[src/rtl/rf_write_arbiter_pkg.sv]
// Shared CPU definitions for the register-file write arbiter: register/data
// widths, the zero register and the arbiter state encoding.
package rf_write_arbiter_pkg;

  localparam int REG_W  = 5;
  localparam int DATA_W = 32;

  localparam logic [REG_W-1:0] REG_ZERO = '0;

  typedef enum logic [1:0] {
    IDLE  = 2'd0,
    HELD  = 2'd1,
    FORCE = 2'd2
  } arb_state_e;

  // Register 0 is hardwired; only nonzero destinations are real writes.
  function automatic logic is_write_reg(input logic [REG_W-1:0] r);
    return r != REG_ZERO;
  endfunction

endpackage

[src/rtl/rf_write_arbiter_if.sv]
// Bundles the WB, MDU, decode and register-file write signals around the
// arbiter. The master side is the pipeline/MDU/RF environment, the slave
// side is the arbiter itself.
interface rf_write_arbiter_if;
  import rf_write_arbiter_pkg::*;

  logic              wb_valid;
  logic [REG_W-1:0]  wb_reg;
  logic [DATA_W-1:0] wb_data;
  logic              mdu_valid;
  logic [REG_W-1:0]  mdu_reg;
  logic [DATA_W-1:0] mdu_data;
  logic              mdu_ready;
  logic [REG_W-1:0]  rs_addr;
  logic [REG_W-1:0]  rt_addr;
  logic              rs_pending;
  logic              rt_pending;
  logic              pipe_stall;
  logic              rf_we;
  logic [REG_W-1:0]  rf_waddr;
  logic [DATA_W-1:0] rf_wdata;

  modport master (
    output wb_valid, wb_reg, wb_data,
    output mdu_valid, mdu_reg, mdu_data,
    output rs_addr, rt_addr,
    input  mdu_ready, rs_pending, rt_pending, pipe_stall,
    input  rf_we, rf_waddr, rf_wdata
  );

  modport slave (
    input  wb_valid, wb_reg, wb_data,
    input  mdu_valid, mdu_reg, mdu_data,
    input  rs_addr, rt_addr,
    output mdu_ready, rs_pending, rt_pending, pipe_stall,
    output rf_we, rf_waddr, rf_wdata
  );

endinterface

[src/rtl/rf_write_arbiter_buffer.sv]
// One-entry holding register for an MDU result waiting for a write slot,
// with source-register match outputs used for decode interlocks.
module rf_wr_buffer
  import rf_write_arbiter_pkg::*;
(
  input  logic              clk,
  input  logic              reset,
  input  logic              load,
  input  logic              kill,
  input  logic              drain,
  input  logic [REG_W-1:0]  ld_reg,
  input  logic [DATA_W-1:0] ld_data,
  input  logic [REG_W-1:0]  rs_addr,
  input  logic [REG_W-1:0]  rt_addr,
  output logic              buf_valid,
  output logic [REG_W-1:0]  buf_reg,
  output logic [DATA_W-1:0] buf_data,
  output logic              rs_match,
  output logic              rt_match
);

  // Load wins over kill/drain so a slot freed this cycle can be refilled at once.
  always_ff @(posedge clk or posedge reset) begin
    if (reset) begin
      buf_valid <= 1'b0;
      buf_reg   <= REG_ZERO;
      buf_data  <= '0;
    end else if (load) begin
      buf_valid <= 1'b1;
      buf_reg   <= ld_reg;
      buf_data  <= ld_data;
    end else if (kill || drain) begin
      buf_valid <= 1'b0;
    end
  end

  assign rs_match = buf_valid && (rs_addr == buf_reg) && is_write_reg(rs_addr);
  assign rt_match = buf_valid && (rt_addr == buf_reg) && is_write_reg(rt_addr);

endmodule

[src/rtl/rf_write_arbiter.sv]
// Arbitrates the register file's single write port between the WB stage and
// the MDU result path. One MDU result can be parked; it takes idle slots and,
// if WB keeps the port busy for STARVE_LIMIT cycles, a one-cycle stall forces
// it through.
module rf_write_arbiter
  import rf_write_arbiter_pkg::*;
#(
  parameter int STARVE_LIMIT = 8,
  parameter int CNT_W        = 4
) (
  input  logic                clk,
  input  logic                reset,
  rf_write_arbiter_if.slave   bus
);

  arb_state_e        state;
  logic [CNT_W-1:0]  starve_cnt;
  logic [CNT_W-1:0]  cnt_inc;
  logic              starve_hit;

  logic              wb_req;
  logic              mdu_take;
  logic              load;
  logic              kill;
  logic              drain;

  logic              buf_valid;
  logic [REG_W-1:0]  buf_reg;
  logic [DATA_W-1:0] buf_data;
  logic              rs_match;
  logic              rt_match;

  logic              mdu_ready;
  logic              pipe_stall;
  logic              rf_we;
  logic [REG_W-1:0]  rf_waddr;
  logic [DATA_W-1:0] rf_wdata;

  assign wb_req     = bus.wb_valid && is_write_reg(bus.wb_reg);
  // A result for register 0 is still accepted but has nothing to write.
  assign mdu_take   = bus.mdu_valid && is_write_reg(bus.mdu_reg);
  assign cnt_inc    = starve_cnt + CNT_W'(1);
  assign starve_hit = (cnt_inc == CNT_W'(STARVE_LIMIT));

  rf_wr_buffer u_buffer (
    .clk       (clk),
    .reset     (reset),
    .load      (load),
    .kill      (kill),
    .drain     (drain),
    .ld_reg    (bus.mdu_reg),
    .ld_data   (bus.mdu_data),
    .rs_addr   (bus.rs_addr),
    .rt_addr   (bus.rt_addr),
    .buf_valid (buf_valid),
    .buf_reg   (buf_reg),
    .buf_data  (buf_data),
    .rs_match  (rs_match),
    .rt_match  (rt_match)
  );

  // Per-cycle grant decision and buffer controls from the current state and inputs.
  always_comb begin
    mdu_ready  = 1'b1;
    pipe_stall = 1'b0;
    rf_we      = 1'b0;
    rf_waddr   = REG_ZERO;
    rf_wdata   = '0;
    load       = 1'b0;
    kill       = 1'b0;
    drain      = 1'b0;
    case (state)
      IDLE: begin
        if (wb_req) begin
          rf_we    = 1'b1;
          rf_waddr = bus.wb_reg;
          rf_wdata = bus.wb_data;
          load     = mdu_take;
        end else if (mdu_take) begin
          // Free port: the MDU result goes straight through, never parked.
          rf_we    = 1'b1;
          rf_waddr = bus.mdu_reg;
          rf_wdata = bus.mdu_data;
        end
      end
      HELD: begin
        if (wb_req) begin
          rf_we     = 1'b1;
          rf_waddr  = bus.wb_reg;
          rf_wdata  = bus.wb_data;
          // The younger WB write to the same register makes the parked value dead.
          kill      = (bus.wb_reg == buf_reg);
          mdu_ready = kill;
          load      = kill && mdu_take;
        end else begin
          rf_we    = 1'b1;
          rf_waddr = buf_reg;
          rf_wdata = buf_data;
          drain    = 1'b1;
          load     = mdu_take;
        end
      end
      FORCE: begin
        // WB is frozen and will re-present its write next cycle.
        pipe_stall = 1'b1;
        rf_we      = 1'b1;
        rf_waddr   = buf_reg;
        rf_wdata   = buf_data;
        drain      = 1'b1;
        load       = mdu_take;
      end
      default: begin
        mdu_ready = 1'b1;
      end
    endcase
  end

  // State and starvation counter: count WB wins over a parked result, force it at the limit.
  always_ff @(posedge clk or posedge reset) begin
    if (reset) begin
      state      <= IDLE;
      starve_cnt <= '0;
    end else begin
      case (state)
        IDLE: begin
          starve_cnt <= '0;
          state      <= load ? HELD : IDLE;
        end
        HELD: begin
          if (wb_req && !kill) begin
            starve_cnt <= cnt_inc;
            state      <= starve_hit ? FORCE : HELD;
          end else begin
            starve_cnt <= '0;
            state      <= load ? HELD : IDLE;
          end
        end
        FORCE: begin
          starve_cnt <= '0;
          state      <= load ? HELD : IDLE;
        end
        default: begin
          starve_cnt <= '0;
          state      <= IDLE;
        end
      endcase
    end
  end

  assign bus.mdu_ready  = mdu_ready;
  assign bus.pipe_stall = pipe_stall;
  assign bus.rf_we      = rf_we;
  assign bus.rf_waddr   = rf_waddr;
  assign bus.rf_wdata   = rf_wdata;
  assign bus.rs_pending = rs_match;
  assign bus.rt_pending = rt_match;

endmodule

[src/flat_wrapper.sv]
// flat-port wrapper written by rule: the top's interface ports become plain ports
module rf_write_arbiter_flat import rf_write_arbiter_pkg::*;
#(
  parameter int STARVE_LIMIT = 8,
  parameter int CNT_W        = 4
)
  (clk, reset, bus_wb_valid, bus_wb_reg, bus_wb_data, bus_mdu_valid, bus_mdu_reg, bus_mdu_data, bus_rs_addr, bus_rt_addr, bus_mdu_ready, bus_rs_pending, bus_rt_pending, bus_pipe_stall, bus_rf_we, bus_rf_waddr, bus_rf_wdata);
  rf_write_arbiter_if bus_i ();
  input  logic clk;
  input  logic reset;
  input wire logic [$bits(bus_i.wb_valid)-1:0] bus_wb_valid;
  input wire logic [$bits(bus_i.wb_reg)-1:0] bus_wb_reg;
  input wire logic [$bits(bus_i.wb_data)-1:0] bus_wb_data;
  input wire logic [$bits(bus_i.mdu_valid)-1:0] bus_mdu_valid;
  input wire logic [$bits(bus_i.mdu_reg)-1:0] bus_mdu_reg;
  input wire logic [$bits(bus_i.mdu_data)-1:0] bus_mdu_data;
  input wire logic [$bits(bus_i.rs_addr)-1:0] bus_rs_addr;
  input wire logic [$bits(bus_i.rt_addr)-1:0] bus_rt_addr;
  output wire logic [$bits(bus_i.mdu_ready)-1:0] bus_mdu_ready;
  output wire logic [$bits(bus_i.rs_pending)-1:0] bus_rs_pending;
  output wire logic [$bits(bus_i.rt_pending)-1:0] bus_rt_pending;
  output wire logic [$bits(bus_i.pipe_stall)-1:0] bus_pipe_stall;
  output wire logic [$bits(bus_i.rf_we)-1:0] bus_rf_we;
  output wire logic [$bits(bus_i.rf_waddr)-1:0] bus_rf_waddr;
  output wire logic [$bits(bus_i.rf_wdata)-1:0] bus_rf_wdata;
  assign bus_i.wb_valid = bus_wb_valid;
  assign bus_i.wb_reg = bus_wb_reg;
  assign bus_i.wb_data = bus_wb_data;
  assign bus_i.mdu_valid = bus_mdu_valid;
  assign bus_i.mdu_reg = bus_mdu_reg;
  assign bus_i.mdu_data = bus_mdu_data;
  assign bus_i.rs_addr = bus_rs_addr;
  assign bus_i.rt_addr = bus_rt_addr;
  assign bus_mdu_ready = bus_i.mdu_ready;
  assign bus_rs_pending = bus_i.rs_pending;
  assign bus_rt_pending = bus_i.rt_pending;
  assign bus_pipe_stall = bus_i.pipe_stall;
  assign bus_rf_we = bus_i.rf_we;
  assign bus_rf_waddr = bus_i.rf_waddr;
  assign bus_rf_wdata = bus_i.rf_wdata;
  rf_write_arbiter #(.STARVE_LIMIT(STARVE_LIMIT), .CNT_W(CNT_W)) u_core (.clk(clk), .reset(reset), .bus(bus_i));
endmodule
[config.mk]
export PLATFORM = asap7
export DESIGN_NAME = rf_write_arbiter_flat
export DESIGN_NICKNAME = d
export VERILOG_FILES = /design/src/rtl/rf_write_arbiter_pkg.sv /design/src/rtl/rf_write_arbiter_if.sv /design/src/rtl/rf_write_arbiter_buffer.sv /design/src/rtl/rf_write_arbiter.sv /design/src/flat_wrapper.sv
export SDC_FILE = /design/constraint.sdc
export NUM_CORES = 1
export LEC_CHECK = 0
export BUFFER_PORTS_ARGS = -buffer_cell BUFx2_ASAP7_75t_R
export CAP_MARGIN = 10
export CORE_MARGIN = 0.75
export CORE_UTILIZATION = 50
export CORNER = TC
export DETAILED_ROUTE_END_ITERATION = 6
export GPL_TIMING_DRIVEN = 0
export PLACE_DENSITY = 0.82
export SYNTH_ARGS = -nofsm -noshare
export SYNTH_HDL_FRONTEND = slang
export SYNTH_HIERARCHICAL = 1
export SYNTH_MINIMUM_KEEP_SIZE = 0
export SYNTH_SLANG_ARGS = --single-unit
[constraint.sdc]
# times in ps, capacitances in fF
create_clock -name clk -period 485 [get_ports clk]
set_clock_uncertainty 10 [all_clocks]
set_input_delay 121.25 -clock clk [delete_from_list [all_inputs] [get_ports clk]]
set_output_delay 121.25 -clock clk [all_outputs]
set_load 1 [all_outputs]
==> metrics, run 1 <==
endpoints failing setup 0; Initial Utilization 0.508; Synth warnings 34; fmax 2070 MHz; min cycle time layout a little under 500 ps; worst-skew pair later-pin latency about 54 ps; Startpoint Class primary input; Final Wtd Congestion 0.553; detailed router's first-iteration violation count 107; antenna diode count 0; hold path startpoint u_core/starve_cnt[3]; IO Pins 130; most common cell after layout, fill and taps aside BUFx2; first-pass iteration count of the detailed router 4; clk sinks 44; Seq/Total Area, Yosys 0.409; DR WL M3 466 um; area grow syn2layout 37.1%; Hold Vio Cnt, Final 0; Post-Syn Area 40.8 um2; Routed WL roughly 980 um; syn_area_per_cell approximately 0.15 um2; top_reg_cell synth DFFASRHQNx1; max-cap violation count 0; Post-Synthesis Cells 278; die height roughly 11 um; synth unique cells 26; WL M2 332 um; worst path required time about 350 ps; port bufs 129; largest net degree at the start of global routing 17; clock root cell BUFx2; CTS H-tree lvls 2; Rel. slew slack 0.721; vias in the first global route roughly 3400; Critical Setup Path Class primary input to output port; PwrDens approximately 8800 nW/um2; period utilisation layout 0.995; Synth top area share 0.409; crit path from bus_wb_reg[3]; number of flip-flops under the largest register name 32; detailed placement HPWL 787 um; CTS Buffer Depth 2; GR Overflow Total 0; DRC 0; most frequent cells in the layout BUFx2 (141), INVx1 (45), DFFASRHQNx1 (44), TIEHIx1 (44), OA21x2 (41); Hold Buf Count CTS 0; Setup TNS 0 ps; Setup crit end kind output port; DIE AREA around 110 um2; Final nets 553; async set or reset register ratio after synthesis 1.00; Rows 33; area leader, netlist DFFASRHQNx1; worst slew pin tran 89.3 ps; worst vdd ir between 2 and 2.5 mV; Vias roughly 3500; antenna viol nets, final 0; Arr. time, crit path 352 ps; gr usage total 0.107; Core Area about 80 um2; flip-flop and latch count after synthesis 44; status completed; share of layout cells above drive strength 1 0.588; Finished Layout Cells 532; Num CTS Buffers 5; TritonCTS clock tree built; vias per cell 6.64; Hold WC Path Type flop to flop; CTS clk-pin slew, worst paths 38 ps; unrepaired setup endpoints after global routing yes; Tot Pwr around 0.49 mW; worst r2r src u_core/u_buffer/buf_reg[4]; WL per Instance 1.83 um; chip width 10.5 um; post-layout util 0.696; placed insts 517; Synth area leaders DFFASRHQNx1 (41%), AO222x2 (16%), OA21x2 (10%), NAND2x1 (8.4%), INVx1 (4.8%); Lkg Pwr between 40 and 50 nW; first-pass GRT wire length 1.55 mm; Max FO, Critical Path 10; final slew viol count 0; FILL cells 458; WL M4 118 um
-- area by class of cell --
cell class / instances / area, um2 / area share
Clock inverter: 1 / 0.0729 / 0.00130
Clock buffer: 7 / 0.714 / 0.0128
Multi-Input combinational cell: 165 / 19.9 / 0.355
Tap cell: 66 / 1.92 / 0.0344
Inverter: 46 / 2.03 / 0.0362
Buffer: 21 / 2.35 / 0.0420
Timing Repair Buffer: 138 / 10.4 / 0.185
Tie cell: 44 / 1.92 / 0.0344
Sequential cell: 44 / 16.7 / 0.298
-- routing by layer --
layer / global-route usage / vias up / share of wire
M7: 0 / - / 0
M6: 0 / 0 / 0
M5: 0.0360 / 0 / 0.058
M4: 0.0279 / 77 / 0.12
M3: 0.218 / 275 / 0.48
M2: 0.238 / 1860 / 0.34
M1: - / 1320 / -
-- report_power, final --
group / total (mW) / switching, mW / internal, mW
Sequential: 0.194 / 0.0346 / 0.160
Clock: 0.0594 / 0.0342 / 0.0252
Combinational: 0.239 / 0.0983 / 0.141
Total: 0.493 / 0.167 / 0.326
-- cells in the mapped netlist, drive strengths merged (2+ instances only) --
cell type  instances
AO21               4
OAI21              3
AND2               5
OR3                2
OR2                2
AND4               5
AND3               6
OA21              41
AO222             37
XOR2               9
DFFASRHQN         44
TIEHI              2
XNOR2              6
INV               46
NAND2             40
BUF               21
-- worst paths after layout --
| path | endpoint | slack, ps | cells after the start |
|---|---|---|---|
| setup / recovery | bus_rf_wdata[30] | 2 | 8 |
| hold / removal | u_core/state[1] | 51 | 1 |
| setup reg to reg | u_core/u_buffer/buf_reg[0] | 113 | 10 |
| hold reg to reg | u_core/state[1] | 51 | 1 |
| max in group asynchronous | u_core/u_buffer/buf_data[22] | 322 | 3 |
| min in group asynchronous | u_core/starve_cnt[3] | 59 | 2 |
-- through the flow --
stage                     area [um2]  setup slack [ps]  hold WS [ps]
after floorplan                 42.6              46.2          50.3
after global placement          54.0             -4.08          51.5
after detailed placement        54.3             -7.38          53.6
after CTS                       55.6              1.55          50.5
after global routing            55.9             -3.03          53.1
final                           55.9              2.19          50.9
-- critical path, stage by stage --
cell and delay [ps]:
BUFx2 19, OR5x2 65, NAND2x2 19, AND4x1 35
BUFx6f 23, BUFx6f 22, AO222x2 26, BUFx2 19
-- what timing repair did --
action | in CTS | in global routing
hold endpoints to repair | 0 | 0
endpoints found under the setup margin | 30 | 30
gates resized for setup | 3 | 3
pin swaps | 2 | 2
setup buffers | 4 | 3
-- cells by family (layout without fill, tap and decap cells) --
logic type | after synthesis | after routing | share of synthesized area
AO/OA/AOI/OAI | 86 | 86 | 0.282
buffers and inverters | 67 | 213 | 0.102
AND/OR/NAND/NOR | 64 | 64 | 0.146
flip-flops | 44 | 44 | 0.409
XOR/XNOR | 15 | 15 | 0.0590
other | 2 | 44 | 0.00214
Power figures use the tool's default switching activity.
==> run 2, diff against run 1 <==
Settings changed: CORE_MARGIN 0.75 to 2.5.
==> run 2 against run 1 <==
First-iteration DRC count down 2.8%. Via count up 1.3%. Total power up 2.0%. Clock-buffer cell count unchanged. Die area up 78%. Combinational power up 5%. Utilization up 4.3 points. Flip-flop and latch count unchanged. Register-to-register slack better by 2 ps. Critical path type unchanged. Critical endpoint is now bus_rf_wdata[22].
==> metrics, run 2 (synthesized netlist as in run 1, its figures left out) <==
crit path cell chain BUFx12f, OR5x2, NAND2x2, AND4x1, BUFx6f, BUFx6f, AO222x2, BUFx3; reg2reg path depth 10 (unchanged); TritonCTS clock tree built; die height 14.0 um (+33%); WL per Instance 2.33 um (+27%); Routed WL 1.24 mm (+27%); fmax 2070 MHz (about the same); Num CTS Buffers 5 (unchanged); DR WL M3 550 um (+18%); GR Overflow Total 0 (unchanged); detailed router's first-iteration violation count 104 (-2.8%); most frequent cells in the layout BUFx2 (112), INVx1 (45), DFFASRHQNx1 (44), TIEHIx1 (44), OA21x2 (41); Setup crit end kind output port; Reg area 16.7 um2 (unchanged); gr usage total 0.0714 (-0.0352); Arr. time, crit path 351 ps (about the same); cell family with most CP delay simple AND/OR/NAND/NOR gates; detailed placement HPWL 1.01 mm (+28%); worst slew pin tran 91.3 ps (+1.98 ps); area grow syn2layout 40.2%; vias per cell 6.74 (+1.5%); WHS Path Cells 1 (unchanged); final slew viol count 0 (unchanged); first-pass iteration count of the detailed router 4 (unchanged); DRC 0 (unchanged); Startpoint Class primary input; number of flip-flops under the largest register name 32 (unchanged); largest net degree at the start of global routing 17 (unchanged); Hold Buf Count CTS 0 (unchanged); DIE AREA 197 um2 (+78%); worst vdd ir 2.23 mV (-5.7%); Core Area 77.4 um2 (-3.6%); Lkg Pwr 43.6 nW (+7.7%); share of layout cells above drive strength 1 0.589 (+0.000882); antenna diode count 0 (unchanged); status completed; chip width 14.0 um (+33%); CP most frequent cell BUFx6f; fin area 57.2 um2 (+2.3%); clock root cell BUFx2; IO Pins 130 (unchanged); Crit-path slowest cell OR5x2; Buf/Inv on CP 4 (unchanged); Crit. path cell count 8 (unchanged); worst path required time 354 ps (about the same); Hold Vio Cnt, Final 0 (unchanged); WL M2 398 um (+20%); max-cap violation count 0 (unchanged); first-pass GRT wire length 1.81 mm (+17%); Rel. slew slack 0.715 (-0.00620); endpoints failing setup 0 (unchanged); multi-input logic area 19.9 um2 (unchanged); Vias 3577 (+1.3%); Post-DP Area 54.3 um2 (-0.11%); crit-path max cell delay 63 ps (about the same); antenna viol nets, final 0 (unchanged); min cycle time layout 483 ps (-0.190 ps); placed insts 515 (-0.39%); most common cell after layout, fill and taps aside BUFx2; port bufs 129 (unchanged); CTS Buffer Depth 2 (unchanged); WHS 50.7 ps (-0.181 ps); clk sinks 44 (unchanged); Max FO, Critical Path 7 (-3); FILL cells 430 (-6.1%); vias in the first global route 3397 (-1.3%); Tot Pwr 0.503 mW (+2.0%); Hold WC Path Type flop to flop; Final Wtd Congestion 0.550 (-0.56%); Final nets 555 (+0.36%); Rows 32 (-3.0%); worst-skew pair later-pin latency 55 ps (about the same); WL M4 167 um (+42%); CTS clk-pin slew, worst paths 37 ps (about the same); Finished Layout Cells 531 (-0.19%); period utilisation layout 0.995 (about the same); Initial Utilization 0.527 (+0.0190); PwrDens 8790 nW/um2 (-0.30%); Critical Setup Path Class primary input to output port; CTS H-tree lvls 2 (unchanged)
run 2: layout make-up:
type                       count  share of cell area
inverter                      46              0.0354
timing repair buffer         140               0.200
sequential                    44               0.292
tie                           44              0.0336
tap                           64              0.0326
clock buffer                   7              0.0125
multi-input combinational    165               0.347
buffer                        21              0.0466
run 2: what timing repair did:
action,CTS,global route
gates resized for setup,2,51
setup buffers,2,3
gates cloned,0,4
pin swaps,2,9
setup endpoints to repair,30,30
run 2: metrics by stage:
| stage | util | setup TNS, ps | setup slack (ps) |
|---|---|---|---|
| floorplan | - | 0 | 46.2 |
| global placement | 0.696 | -97.8 | -4.03 |
| detailed placement | 0.700 | -124 | -6.56 |
| CTS | 0.713 | 0 | 0.300 |
| global route | 0.739 | -19.5 | -1.75 |
| finish | 0.739 | 0 | 2.38 |
run 2: metal layers:
metal  track usage  part of all wire  up-vias
M1               -                 -     1323
M2           0.136              0.32     1889
M3           0.129              0.44      268
M4          0.0435              0.14       97
M5          0.0449             0.099        0
M6               0                 0        0
M7               0                 0        -
run 2: final timing paths:
| kind | endpoint | startpoint | slack, ps |
|---|---|---|---|
| max in group asynchronous | u_core/u_buffer/buf_data[9] | reset | 290 |
| hold reg to reg | u_core/state[1] | u_core/starve_cnt[3] | 51 |
| setup reg to reg | u_core/u_buffer/buf_data[3] | u_core/u_buffer/buf_reg[4] | 115 |
| min in group asynchronous | u_core/starve_cnt[1] | reset | 59 |
| hold / removal | u_core/state[1] | u_core/starve_cnt[3] | 51 |
| setup / recovery | bus_rf_wdata[22] | bus_wb_reg[3] | 2 |
run 2: where the power goes:
part	total, mW	internal [mW]	switching, mW
clock network	0.0570	0.0243	0.0327
registers	0.195	0.160	0.0348
logic	0.251	0.149	0.102
total	0.503	0.334	0.169
